$ cat src/rtl/hazard_pkg.sv
// Shared types for the hazard / forwarding unit.
//   fwd_sel_t : EX operand mux select (register file, MEM/WB, EX/MEM)
//   state_t   : load-use stall sequencer states
package hazard_pkg;

    typedef enum logic [1:0] {
        FWD_RF     = 2'b00,
        FWD_MEM_WB = 2'b01,
        FWD_EX_MEM = 2'b10
    } fwd_sel_t;

    typedef enum logic {
        IDLE  = 1'b0,
        STALL = 1'b1
    } state_t;

endpackage

$ cat src/rtl/fwd_select.sv
// Single-operand forwarding comparator.
//   ars             : EX-stage source register address
//   ard_ex_mem      : MEM-stage destination, regwrite_ex_mem its write enable
//   ard_mem_wb      : WB-stage destination, regwrite_mem_wb its write enable
//   sel             : forwarding select for this operand
// The younger EX/MEM result wins over MEM/WB; x0 is never forwarded.
module fwd_select
    import hazard_pkg::*;
#(
    parameter int REG_ADDR_W = 5
) (
    input  logic [REG_ADDR_W-1:0] ars,
    input  logic [REG_ADDR_W-1:0] ard_ex_mem,
    input  logic                  regwrite_ex_mem,
    input  logic [REG_ADDR_W-1:0] ard_mem_wb,
    input  logic                  regwrite_mem_wb,
    output fwd_sel_t              sel
);

    logic hit_ex_mem;
    logic hit_mem_wb;

    assign hit_ex_mem = regwrite_ex_mem && (ard_ex_mem != '0) && (ard_ex_mem == ars);
    assign hit_mem_wb = regwrite_mem_wb && (ard_mem_wb != '0) && (ard_mem_wb == ars);

    always_comb begin
        sel = FWD_RF;
        if (hit_ex_mem) begin
            sel = FWD_EX_MEM;
        end else if (hit_mem_wb) begin
            sel = FWD_MEM_WB;
        end
    end

endmodule

$ cat src/rtl/hazard_forward_unit.sv
// Pipeline hazard and forwarding unit, placed beside the ID/EX register.
//   clk, rst_n       : clock, asynchronous active-low reset
//   ars_if_id        : decode-stage source addresses, src i at [i*REG_ADDR_W +: REG_ADDR_W]
//   uses_rs_if_id    : decode-stage source valid per operand
//   ars_id_ex        : EX-stage source addresses
//   ard_id_ex, regwrite_id_ex, memread_id_ex : EX-stage destination and control
//   ard_ex_mem, regwrite_ex_mem              : MEM-stage destination and control
//   ard_mem_wb, regwrite_mem_wb              : WB-stage destination and control
//   flush            : branch/jump taken, kills IF/ID
//   forward          : per-operand EX mux select (2 bits per operand)
//   stall_pc, stall_if_id : hold enables
//   bubble_id_ex     : insert NOP into ID/EX
//   stall_cnt        : saturating count of stalled cycles
module hazard_forward_unit
    import hazard_pkg::*;
#(
    parameter int REG_ADDR_W = 5,
    parameter int NUM_SRC    = 2,
    parameter int LOAD_LAT   = 1,
    parameter int FWD_EN     = 1,
    parameter int CNT_W      = 16
) (
    input  logic                          clk,
    input  logic                          rst_n,
    input  logic [NUM_SRC*REG_ADDR_W-1:0] ars_if_id,
    input  logic [NUM_SRC-1:0]            uses_rs_if_id,
    input  logic [NUM_SRC*REG_ADDR_W-1:0] ars_id_ex,
    input  logic [REG_ADDR_W-1:0]         ard_id_ex,
    input  logic                          regwrite_id_ex,
    input  logic                          memread_id_ex,
    input  logic [REG_ADDR_W-1:0]         ard_ex_mem,
    input  logic                          regwrite_ex_mem,
    input  logic [REG_ADDR_W-1:0]         ard_mem_wb,
    input  logic                          regwrite_mem_wb,
    input  logic                          flush,
    output logic [NUM_SRC*2-1:0]          forward,
    output logic                          stall_pc,
    output logic                          stall_if_id,
    output logic                          bubble_id_ex,
    output logic [CNT_W-1:0]              stall_cnt
);

    // Wide enough to hold LOAD_LAT-1; at least one bit when LOAD_LAT==1.
    localparam int REM_W = (LOAD_LAT > 1) ? $clog2(LOAD_LAT) : 1;

    state_t             state_reg, state_next;
    logic [REM_W-1:0]   remaining_reg, remaining_next;
    logic [CNT_W-1:0]   stall_cnt_reg;

    fwd_sel_t           sel_arr [NUM_SRC];
    logic [NUM_SRC-1:0] match_id_ex;
    logic [NUM_SRC-1:0] match_ex_mem;
    logic               haz_load;
    logic               haz_raw;
    logic               haz;
    logic               stall_active;

    // Per-operand forwarding and decode-stage dependency compares.
    generate
        for (genvar gi = 0; gi < NUM_SRC; gi++) begin : g_src
            fwd_select #(
                .REG_ADDR_W (REG_ADDR_W)
            ) u_fwd_select (
                .ars             (ars_id_ex[gi*REG_ADDR_W +: REG_ADDR_W]),
                .ard_ex_mem      (ard_ex_mem),
                .regwrite_ex_mem (regwrite_ex_mem),
                .ard_mem_wb      (ard_mem_wb),
                .regwrite_mem_wb (regwrite_mem_wb),
                .sel             (sel_arr[gi])
            );

            // Without forwarding every operand reads the register file.
            assign forward[gi*2 +: 2] = ((FWD_EN != 0) && rst_n) ? sel_arr[gi] : FWD_RF;

            assign match_id_ex[gi]  = uses_rs_if_id[gi] &&
                                      (ars_if_id[gi*REG_ADDR_W +: REG_ADDR_W] == ard_id_ex);
            assign match_ex_mem[gi] = uses_rs_if_id[gi] &&
                                      (ars_if_id[gi*REG_ADDR_W +: REG_ADDR_W] == ard_ex_mem);
        end
    endgenerate

    assign haz_load = memread_id_ex && (ard_id_ex != '0) && (|match_id_ex);

    // Without forwarding any pending write in EX or MEM is a hazard; WB is
    // assumed to be visible through a write-before-read register file.
    assign haz_raw  = (regwrite_id_ex  && (ard_id_ex  != '0) && (|match_id_ex)) ||
                      (regwrite_ex_mem && (ard_ex_mem != '0) && (|match_ex_mem));

    assign haz = (FWD_EN != 0) ? haz_load : (haz_load || haz_raw);

    // State register and saturating counter.
    always_ff @(posedge clk or negedge rst_n) begin
        if (!rst_n) begin
            state_reg     <= IDLE;
            remaining_reg <= '0;
            stall_cnt_reg <= '0;
        end else begin
            state_reg     <= state_next;
            remaining_reg <= remaining_next;
            if (stall_pc && (stall_cnt_reg != '1)) begin
                stall_cnt_reg <= stall_cnt_reg + 1'b1;
            end
        end
    end

    // Next-state logic. The detect cycle in IDLE is the first stall cycle,
    // so STALL only covers the remaining LOAD_LAT-1 cycles.
    always_comb begin
        state_next     = state_reg;
        remaining_next = remaining_reg;
        if (flush) begin
            state_next     = IDLE;
            remaining_next = '0;
        end else begin
            case (state_reg)
                IDLE: begin
                    if (haz && (LOAD_LAT > 1)) begin
                        state_next     = STALL;
                        remaining_next = REM_W'(LOAD_LAT - 1);
                    end
                end
                STALL: begin
                    if (remaining_reg <= REM_W'(1)) begin
                        state_next     = IDLE;
                        remaining_next = '0;
                    end else begin
                        remaining_next = remaining_reg - 1'b1;
                    end
                end
                default: begin
                    state_next     = IDLE;
                    remaining_next = '0;
                end
            endcase
        end
    end

    // Output logic. Flush suppresses the stall so the flush path owns the kill.
    always_comb begin
        stall_active = 1'b0;
        if (!flush) begin
            case (state_reg)
                IDLE:    stall_active = haz;
                STALL:   stall_active = 1'b1;
                default: stall_active = 1'b0;
            endcase
        end
    end

    assign stall_pc     = stall_active && rst_n;
    assign stall_if_id  = stall_active && rst_n;
    assign bubble_id_ex = stall_active && rst_n;
    assign stall_cnt    = stall_cnt_reg;

endmodule

$ cat config.mk
export PLATFORM = ihp-sg13g2
export DESIGN_NAME = hazard_forward_unit
export DESIGN_NICKNAME = d
export VERILOG_FILES = /design/src/rtl/hazard_pkg.sv /design/src/rtl/fwd_select.sv /design/src/rtl/hazard_forward_unit.sv
export SDC_FILE = /design/constraint.sdc
export NUM_CORES = 1
export LEC_CHECK = 0
export BUFFER_PORTS_ARGS = -buffer_cell sg13g2_buf_2
export CAP_MARGIN = 20
export CORE_MARGIN = 22
export CORE_UTILIZATION = 53
export CTS_BUF_LIST = sg13g2_buf_2 sg13g2_buf_4 sg13g2_buf_8
export CTS_CLUSTER_DIAMETER = 40
export DETAILED_ROUTE_END_ITERATION = 10
export PLACE_DENSITY = 0.88
export SYNTH_ARGS = -nofsm -noshare
export SYNTH_HDL_FRONTEND = slang
export SYNTH_SLANG_ARGS = --single-unit
$ cat constraint.sdc
create_clock -name clk -period 3.7 [get_ports clk]
set_clock_uncertainty 0.15 [all_clocks]
set_input_delay 0.37 -clock clk [delete_from_list [all_inputs] [get_ports clk]]
set_output_delay 0.37 -clock clk [all_outputs]
set_load 0.01 [all_outputs]
==> run_results.csv, run 1 <==
group,metric,value,unit
outcome,status,"finished, final reports clean",
clock_tree,clockBufferDepth,2,
timing,final_hold_viol_count,0,
drt,routed_via_density,6.03,
worst_setup_path,cp_slowest_cell,"nor4_1",
clock_tree,clkTransAtPathRegs,50,ps
global_route,grt_pass1_wl,8.61,mm
synthesis,yosys_warnings,1,
pwr,power.density,125,nW/um^2
worst_setup_path,rr_startpoint,"stall_cnt[5]",
synthesis,synth_mux_area_frac,0.0164,
pwr,clkPwrFrac,0.174,
pwr,ir_drop,1.41,mV
worst_setup_path,reg2regPathDepth,6,
clock_tree,htree_levels,2,
synthesis,ys_seq_area_frac,0.354,
timing,max_slew.worst_pin.slew,329,ps
worst_setup_path,path_buf_inv,3,
clock_tree,cts_root_buf,"buf_2",
cells_and_area,layout-drive-gt1-share,0.374,
clock_tree,cts_tree,"done",
global_route,grt_pass1_vias,1230,
worst_setup_path,rrSetupSlack,2000,ps
cells_and_area,final_common_cell,"buf_2",
worst_setup_path,slowest_delay,210,ps
cells_and_area,nNetsFinal,249,
global_route,grt_usage,0.0668,
cells_and_area,largest_reg_flops,16,
cells_and_area,nFillCells,187,
timing,rsz0062_at_grt,"false",
drt,ant_nets,0,
global_route,overflow,0,
drt,routedWlPerCell,27.9,microns
clock_tree,numCtsBuffers,5,
worst_setup_path,start_kind,"input pin",
placement,placed_cells,198,
timing,tns,0,ps
floorplanning,fp.dieW,109,microns
cells_and_area,syn_to_final_growth,26.4,%
drt,drc_errors,0,
pwr,p_seq_frac,0.673,
drt,drtIter0Drc,39,
pwr,pwr-share-comb,0.153,
placement,hpwlAfterDp,4.93,mm
flow_run,maxCapViolCount,0,
worst_setup_path,path_delay_family,"buffers and inverters",
timing,drv_slew,0,
clock_tree,cts_resized,0,
synthesis,synth_comb_area_leader,"XOR/XNOR gates",
worst_setup_path,cp-end-kind,"flip-flop",
cells_and_area,mostFrequentLayoutCells,"70 x buf_2, 30 x xor2_1, 17 x nor4_1",
min_path,hold_class,"reg2reg",
drt,dr.pass1.iters,4,
pwr,switching_share,0.178,
synthesis,yosysUniqueCellTypes,26,
floorplanning,start_util,0.570,
timing,setup_viol,0,
global_route,grt_max_degree,9,
floorplanning,dieArea,11800,sq um
floorplanning,die_height,109,microns
worst_setup_path,cp_data_arrival_time,1630,ps
pwr,power_switching,0.0623,mW
timing,min_period,1730,ps
placement,place.gp.congestion,0.605,
synthesis,syn-num-nets,177,
pwr,power.internal,0.288,mW
worst_setup_path,path_cells,"buf_2 > xor2_1 > nor4_1 > a22oi_1 > buf_1 > buf_1 > nor4_1 > xor2_1",
worst_setup_path,cp_max_fo,8,
synthesis,postSynthCellCount,133,
placement,io_buffer_count,65,
clock_tree,clk_latency,180,ps
timing,fmax,578,MHz
timing,drv_fanout,0,
floorplanning,row_count,16,
min_path,min_path_cells,1,
synthesis,synth_seq_cells,16,
pwr,power_leakage,84.0,nW
timing,finalCritPeriodShare,0.468,
drt,drt-total-wl,5.67,mm
worst_setup_path,worst_ep_required_time,3600,ps
timing,max-slew-margin-rel,0.869,
floorplanning,taps,0,
synthesis,synth_simple_gate_area_frac,0.277,
min_path,min_delay_worst_endpoint,"stall_cnt[11]",
clock_tree,hold_buffers,0,
synthesis,synth_compound_area_frac,0.0229,
cells_and_area,fin_cells,203,
floorplanning,core_area,3890,sq um
floorplanning,boundaryPins,67,
worst_setup_path,r2r_end,"stall_cnt[9]",
clock_tree,clock_sinks,16,
synthesis,synth_xor_area_frac,0.282,
cells_and_area,final_core_utilization,0.721,
min_path,hold_start,"stall_cnt[11]",
drt,vias,1225,
synthesis,synthesis.area,2220,sq um
cells_and_area,diodes,0,
global_route,antenna_found_initial,0,
synthesis,avgSynthCellArea,16.7,sq um
clock_tree,cts_setup_buffers,0,
worst_setup_path,path_class,"in2reg",
[metrics by stage]
step / setup slack (ps) / hold slack, ps / total power [mW] / cell area (sq um)
after floorplan: 2020 / 140 / 0.262 / 2220
after global placement: 1830 / 128 / 0.289 / 2760
after detailed placement: 1800 / 136 / 0.292 / 2760
after CTS: 1970 / 151 / 0.352 / 2800
after global routing: 1880 / 157 / 0.364 / 2800
final: 1970 / 146 / 0.350 / 2800
[routing by layer]
metal / wire length, microns / track usage
Metal2: 3150 / 0.183
Metal3: 2270 / 0.0940
Metal4: 249 / 0.00240
Metal5: 0 / 0
[worst reg2reg max path, stage delays in order, from the launching register on]
cell	delay [ps]
dfrbpq_1	230
and4_1	200
nand4_1	310
nor2_2	240
buf_1	240
nor4_1	100
xor2_1	100
[final cells by class]
class                   instances  area [sq um]  area share
inverters                       4          21.8     0.00777
flip-flops and latches         16           784       0.280
repair buffers                 70           626       0.223
clock buffers                   5          45.4      0.0162
multi-input cells             108          1330       0.473
[power groups by stage]
stage / sequential [mW] / combinational [mW] / clock (mW)
finish: 0.236 / 0.0537 / 0.0609
global route: 0.236 / 0.0581 / 0.0698
CTS: 0.236 / 0.0534 / 0.0630
detailed placement: 0.239 / 0.0532 / 0
global placement: 0.239 / 0.0506 / 0
floorplan: 0.239 / 0.0231 / 0
[cells by family (layout without fill, tap and decap cells)]
logic type             Yosys count  after routing
AND/OR/NAND/NOR                 58             58
flip-flops                      16             16
buffers and inverters            9             79
XOR/XNOR                        43             43
multiplexers                     2              2
AO/OA/AOI/OAI                    5              5
[Yosys cell counts]
| library cell | n | area [sq um] |
|---|---|---|
| a21o_1 | 1 | 12.7 |
| a21oi_1 | 1 | 9.07 |
| a22oi_1 | 1 | 10.8 |
| and2_1 | 5 | 45.4 |
| and3_1 | 1 | 12.7 |
| and4_1 | 2 | 29.0 |
| buf_1 | 2 | 14.5 |
| buf_8 | 3 | 70.8 |
| dfrbpq_1 | 16 | 784 |
| inv_1 | 4 | 21.8 |
| mux2_1 | 2 | 36.3 |
| nand2_1 | 6 | 43.5 |
| nand2b_1 | 2 | 18.1 |
| nand3_1 | 9 | 81.6 |
| nand3b_1 | 1 | 12.7 |
| nand4_1 | 2 | 21.8 |
| nor2_1 | 1 | 7.26 |
| nor2_2 | 1 | 10.9 |
| nor3_1 | 3 | 27.2 |
| nor3_2 | 5 | 81.6 |
| nor4_1 | 17 | 185 |
| o21ai_1 | 2 | 18.1 |
| or2_1 | 1 | 9.07 |
| or4_1 | 2 | 29.0 |
| xnor2_1 | 13 | 189 |
| xor2_1 | 30 | 435 |
[how the worst max path moves through the flow]
stage               slack (ps)  cells after the start           from           end
finish                    1970                      8   ard_id_ex[1]  stall_cnt[5]
global route              1880                      8   ard_id_ex[1]  stall_cnt[5]
CTS                       1970                      6  ard_ex_mem[3]    forward[0]
detailed placement        1800                      8   ard_id_ex[1]  stall_cnt[5]
global placement          1830                      8   ard_id_ex[1]  stall_cnt[6]
floorplan                 2020                      7   ard_id_ex[2]   stall_if_id
No activity file was read; power rests on OpenSTA's default activity.
==> run 2: changes to the inputs <==
--- a/config.mk
+++ b/config.mk
@@ -8,11 +8,11 @@
 export BUFFER_PORTS_ARGS = -buffer_cell sg13g2_buf_2
 export CAP_MARGIN = 20
 export CORE_MARGIN = 22
-export CORE_UTILIZATION = 53
+export CORE_UTILIZATION = 49
 export CTS_BUF_LIST = sg13g2_buf_2 sg13g2_buf_4 sg13g2_buf_8
 export CTS_CLUSTER_DIAMETER = 40
 export DETAILED_ROUTE_END_ITERATION = 10
-export PLACE_DENSITY = 0.88
+export PLACE_DENSITY = 0.82
 export SYNTH_ARGS = -nofsm -noshare
 export SYNTH_HDL_FRONTEND = slang
 export SYNTH_SLANG_ARGS = --single-unit
==> constraint.sdc (replaced) <==
create_clock -name clk -period 1.6 [get_ports clk]
set_clock_uncertainty 0.15 [all_clocks]
set_input_delay 0.16 -clock clk [delete_from_list [all_inputs] [get_ports clk]]
set_output_delay 0.16 -clock clk [all_outputs]
set_load 0.01 [all_outputs]
==> run 2 against run 1 <==
Wire length increased by 0.53%. Critical path depth decreased by 1. Final cell count increased by 0.99%. First-iteration DRC count increased by 51%. Clock-buffer cell count unchanged. Hold slack got worse by 8.4 ps. Die area increased by 4.8%. Sequential share of layout area decreased by 0.39 points. Worst setup slack got worse by 1800 ps. Largest cell class unchanged. Largest power group unchanged.
==> run_results.csv, run 2 (synthesized netlist as in run 1, its figures left out) <==
group,metric,value,unit
placement,place.gp.congestion,0.608,
cells_and_area,fin_area,2840,sq um
cells_and_area,final_common_cell,"buf_2",
timing,finalCritPeriodShare,0.889,
worst_setup_path,path_cells,"buf_2 > xor2_1 > nor4_1 > a22oi_1 > buf_4 > nor4_1 > xor2_1",
global_route,grt_usage,0.0655,
pwr,p_total,0.816,mW
placement,placed_cells,200,
drt,drt-total-wl,5.70,mm
drt,routedWlPerCell,27.8,microns
timing,fmax,703,MHz
global_route,antenna_found_initial,0,
timing,min_period,1420,ps
cells_and_area,final-seq-area,784,sq um
drt,drc_errors,0,
worst_setup_path,slowest_delay,250,ps
global_route,grt_max_degree,9,
timing,drv_slew,0,
clock_tree,clockBufferDepth,2,
timing,setup_viol,0,
drt,wl_metal2,3.03,mm
pwr,ir_drop,4.06,mV
min_path,min_path_cells,1,
outcome,status,"finished, final reports clean",
worst_setup_path,cp_max_fo,8,
global_route,grt_pass1_vias,1232,
drt,wl_metal3,2.41,mm
worst_setup_path,path_buf_inv,2,
floorplanning,die_height,111,microns
drt,drtIter0Drc,59,
clock_tree,cts_root_buf,"buf_2",
cells_and_area,layout-drive-gt1-share,0.385,
drt,dr.pass1.iters,4,
worst_setup_path,cp_data_arrival_time,1320,ps
floorplanning,taps,0,
timing,rsz0062_at_grt,"false",
worst_setup_path,r2r_end,"stall_cnt[8]",
pwr,power.density,287,nW/um^2
min_path,hold_start,"stall_cnt[10]",
worst_setup_path,start_kind,"input pin",
worst_setup_path,path_class,"in2reg",
worst_setup_path,worst_ep_required_time,1500,ps
timing,final_hold_viol_count,0,
global_route,overflow,0,
clock_tree,clock_sinks,16,
cells_and_area,multi_input_area,1330,sq um
floorplanning,dieArea,12400,sq um
worst_setup_path,cp-end-kind,"flip-flop",
worst_setup_path,reg2regPathDepth,6,
drt,metal4_length,257,microns
cells_and_area,mostFrequentLayoutCells,"71 x buf_2, 30 x xor2_1, 17 x nor4_1",
cells_and_area,largest_reg_flops,16,
flow_run,maxCapViolCount,0,
min_path,min_delay_worst_endpoint,"stall_cnt[10]",
clock_tree,cts_resized,0,
placement,hpwlAfterDp,4.99,mm
worst_setup_path,path_delay_family,"simple AND/OR/NAND/NOR gates",
drt,routed_via_density,5.97,
timing,drv_fanout,0,
clock_tree,numCtsBuffers,5,
floorplanning,row_count,17,
timing,max-slew-margin-rel,0.873,
clock_tree,clk_latency,190,ps
timing,max_slew.worst_pin.slew,319,ps
min_path,hold_class,"reg2reg",
worst_setup_path,rrSetupSlack,220,ps
cells_and_area,nNetsFinal,251,
placement,pre_cts_slack,-11.6,ps
cells_and_area,syn_to_final_growth,28.2,%
drt,vias,1223,
cells_and_area,nFillCells,210,
cells_and_area,diodes,0,
cells_and_area,final_core_utilization,0.663,
cells_and_area,fin_cells,205,
drt,ant_nets,0,
global_route,grt_pass1_wl,8.65,mm
floorplanning,boundaryPins,67,
timing,finalWorstSetupSlack,177,ps
clock_tree,htree_levels,2,
clock_tree,cts_setup_buffers,0,
worst_setup_path,cp_slowest_cell,"a22oi_1",
placement,io_buffer_count,65,
worst_setup_path,rr_startpoint,"stall_cnt[8]",
clock_tree,hold_buffers,0,
clock_tree,cts_tree,"done",
clock_tree,clkTransAtPathRegs,40,ps
placement,placed_cell_area,2800,sq um
floorplanning,start_util,0.517,
pwr,power_leakage,110,nW
floorplanning,fp.dieW,111,microns
floorplanning,core_area,4290,sq um
[run 2: changes by cell type in the layout (fill, tap and decap cells not counted)]
| cell | delta |
|---|---|
| buf_1 | -1 |
| buf_4 | +1 |
| buf_2 | +1 |
| buf_8 | +1 |
[run 2: power breakdown]
part           switching [mW]  total, mW  internal (mW)
clock network          0.0822      0.144         0.0616
registers             0.00687      0.546          0.539
logic                  0.0592      0.126         0.0665
total                   0.148      0.816          0.667
[run 2: how the worst max path moves through the flow]
stage	startpoint	to	slack, ps	cells past startpoint
final	ard_id_ex[1]	stall_cnt[8]	180	7
after global routing	ard_id_ex[0]	stall_cnt[8]	90	7
after CTS	ard_id_ex[1]	stall_cnt[8]	170	7
after detailed placement	ard_id_ex[1]	stall_cnt[8]	-10	7
after global placement	ard_id_ex[1]	stall_cnt[6]	90	7
after floorplan	stall_cnt[8]	stall_cnt[8]	270	6
[run 2: layout make-up]
class / count / share of cell area
Timing Repair Buffer: 72 / 0.234
Inverter: 4 / 0.00766
Clock buffer: 5 / 0.0160
Sequential cell: 16 / 0.276
Multi-Input combinational cell: 108 / 0.466
[run 2: stage by stage]
step	hold slack (ps)	setup TNS [ps]
floorplan	107	0
global placement	126	0
finish	138	0
detailed placement	129	-11.6
CTS	142	0
global route	159	0
[run 2: per-layer routing]
metal,global-route usage,vias up,share of wire
Metal5,0,-,0
Metal4,0,0,0.045
Metal3,0.0942,43,0.42
Metal2,0.179,553,0.53
Metal1,-,627,-
==> run 3: changes to the inputs <==
--- a/config.mk
+++ b/config.mk
@@ -8,11 +8,11 @@
 export BUFFER_PORTS_ARGS = -buffer_cell sg13g2_buf_2
 export CAP_MARGIN = 20
 export CORE_MARGIN = 22
-export CORE_UTILIZATION = 49
+export CORE_UTILIZATION = 45
 export CTS_BUF_LIST = sg13g2_buf_2 sg13g2_buf_4 sg13g2_buf_8
 export CTS_CLUSTER_DIAMETER = 40
 export DETAILED_ROUTE_END_ITERATION = 10
-export PLACE_DENSITY = 0.82
+export PLACE_DENSITY = 0.79
 export SYNTH_ARGS = -nofsm -noshare
 export SYNTH_HDL_FRONTEND = slang
 export SYNTH_SLANG_ARGS = --single-unit
==> constraint.sdc (replaced) <==
create_clock -name clk -period 1.2 [get_ports clk]
set_clock_uncertainty 0.15 [all_clocks]
set_input_delay 0.12 -clock clk [delete_from_list [all_inputs] [get_ports clk]]
set_output_delay 0.12 -clock clk [all_outputs]
set_load 0.01 [all_outputs]
==> run 3 against run 2 <==
Final cell count up 18%. Sequential share of layout area shrank 4.1 points. Register-to-register slack worse by 270 ps. The flow now finishes with violations (negative setup slack). Via count increased by 15%. Combinational power rose by 67%. Utilization up 5.3 points. Critical path depth down 2. Largest power group unchanged. Sequential power rose by 33%. Critical path type is now reg2reg. Wire length up 16%. Design area grew 20%.
==> run_results.csv, run 3 (synthesized netlist as in run 1, its figures left out) <==
group,metric,value,unit
floorplanning,taps,0,
clock_tree,cts_tree,"done",
clock_tree,clk_latency,180,ps
drt,dr.pass1.iters,4,
worst_setup_path,path_cells,"and4_1 > nand4_1 > buf_2 > nor4_2 > mux2_1",
drt,ant_nets,0,
clock_tree,numCtsBuffers,5,
clock_tree,clockBufferDepth,2,
cells_and_area,nNetsFinal,284,
placement,placed_cells,228,
pwr,pwr-share-comb,0.166,
pwr,power.internal,1.04,mW
cells_and_area,mostFrequentLayoutCells,"69 x buf_2, 32 x buf_1, 30 x xor2_1",
worst_setup_path,path_delay_family,"simple AND/OR/NAND/NOR gates",
timing,drv_slew,0,
global_route,antenna_found_initial,0,
flow_run,maxCapViolCount,0,
timing,min_period,1250,ps
global_route,grt_usage,0.0716,
worst_setup_path,cp_max_fo,4,
timing,finalWorstSetupSlack,-45.3,ps
cells_and_area,final_core_utilization,0.717,
drt,metal4_length,287,microns
timing,rsz0062_at_grt,"true",
drt,drt-total-wl,6.62,mm
floorplanning,die_height,114,microns
pwr,p_seq_frac,0.575,
pwr,ir_drop,4.47,mV
pwr,power_leakage,109,nW
timing,final_hold_viol_count,0,
timing,fmax,803,MHz
outcome,violations,"negative setup slack",
floorplanning,start_util,0.465,
cells_and_area,largest_reg_flops,16,
drt,wl_metal3,2.64,mm
global_route,overflow,0,
pwr,power.density,370,nW/um^2
clock_tree,hold_buffers,0,
timing,max_slew.worst_pin.slew,269,ps
clock_tree,cts_root_buf,"buf_4",
drt,wl_metal2,3.69,mm
placement,io_buffer_count,65,
worst_setup_path,cp_data_arrival_time,1160,ps
clock_tree,clock_sinks,16,
floorplanning,row_count,18,
cells_and_area,fin_cells,241,
cells_and_area,final_common_cell,"buf_2",
worst_setup_path,start_kind,"flip-flop",
cells_and_area,syn_to_final_growth,54.1,%
pwr,power_switching,0.228,mW
pwr,switching_share,0.181,
clock_tree,clkTransAtPathRegs,40,ps
global_route,grt_max_degree,9,
outcome,status,"finished, violations left",
global_route,grt_pass1_wl,9.75,mm
worst_setup_path,cp-end-kind,"flip-flop",
pwr,clkPwrFrac,0.259,
timing,tns,-218,ps
worst_setup_path,path_buf_inv,1,
drt,routed_via_density,5.82,
placement,place.gp.congestion,0.605,
floorplanning,dieArea,13000,sq um
drt,drtIter0Drc,74,
drt,vias,1402,
worst_setup_path,worst_ep_required_time,1120,ps
timing,drv_fanout,0,
min_path,hold_class,"reg2reg",
global_route,grt_pass1_vias,1420,
worst_setup_path,slowest_delay,190,ps
drt,drc_errors,0,
cells_and_area,diodes,0,
timing,finalCritPeriodShare,1.04,
clock_tree,htree_levels,2,
placement,hpwlAfterDp,5.48,mm
drt,routedWlPerCell,27.5,microns
worst_setup_path,cp_slowest_cell,"dfrbpq_2",
floorplanning,core_area,4770,sq um
timing,max-slew-margin-rel,0.893,
cells_and_area,layout-drive-gt1-share,0.477,
worst_setup_path,path_class,"reg2reg",
floorplanning,fp.dieW,114,microns
timing,setup_viol,13,
floorplanning,boundaryPins,67,
[run 3: changes by cell type in the layout (fill, tap and decap cells not counted), moves of 4 or more]
cell      before  now
dfrbpq_1      16    7
dfrbpq_2       0    9
buf_4          1    6
nor4_2         0   12
nor4_1        17    5
buf_1          4   32
buf_8          1    5
[run 3: path summary, 6_finish.rpt]
check	end	cells after the start	startpoint	slack [ps]
min reg2reg	stall_cnt[11]	1	stall_cnt[11]	150
max	stall_cnt[13]	5	stall_cnt[10]	-50
max in group asynchronous	stall_cnt[2]	4	rst_n	370
max reg2reg	stall_cnt[13]	5	stall_cnt[10]	-50
min	stall_cnt[11]	1	stall_cnt[11]	150
min in group asynchronous	stall_cnt[6]	3	rst_n	270
[run 3: final cells by class]
| cell class | instances | area (sq um) |
|---|---|---|
| sequential | 16 | 800 |
| multi-input combinational | 108 | 1490 |
| timing repair buffer | 105 | 1010 |
| inverter | 4 | 21.8 |
| clock buffer | 8 | 99.8 |
| fill | 227 | 1350 |
[run 3: layer usage]
| layer | global-route usage | vias up | share of wire |
|---|---|---|---|
| Metal5 | 0 | - | 0 |
| Metal4 | 0 | 0 | 0.043 |
| Metal3 | 0.101 | 51 | 0.40 |
| Metal2 | 0.199 | 650 | 0.56 |
| Metal1 | - | 701 | - |
[run 3: per-stage QoR]
stage | hold WS, ps | power, mW | setup slack [ps] | area [sq um]
final | 154 | 1.26 | -45.3 | 3420
after global routing | 169 | 1.31 | -119 | 3420
after CTS | 155 | 1.25 | -35.4 | 3220
after detailed placement | 142 | 0.917 | -188 | 3060
after global placement | 134 | 0.909 | -141 | 3060
after floorplan | 67.0 | 0.813 | -87.0 | 2270
[run 3: power by group through the flow]
| stage | Combinational [mW] | Clock, mW | Sequential, mW |
|---|---|---|---|
| after floorplan | 0.0714 | 0 | 0.741 |
| after global placement | 0.174 | 0 | 0.735 |
| after detailed placement | 0.183 | 0 | 0.734 |
| after CTS | 0.187 | 0.335 | 0.726 |
| after global routing | 0.225 | 0.355 | 0.726 |
| final | 0.210 | 0.327 | 0.727 |
[run 3: what timing repair did]
action                     in CTS  in global routing
setup buffers                   1                  5
pin swaps                       5                 19
gates resized for setup         8                 18
setup endpoints to repair      18                 22
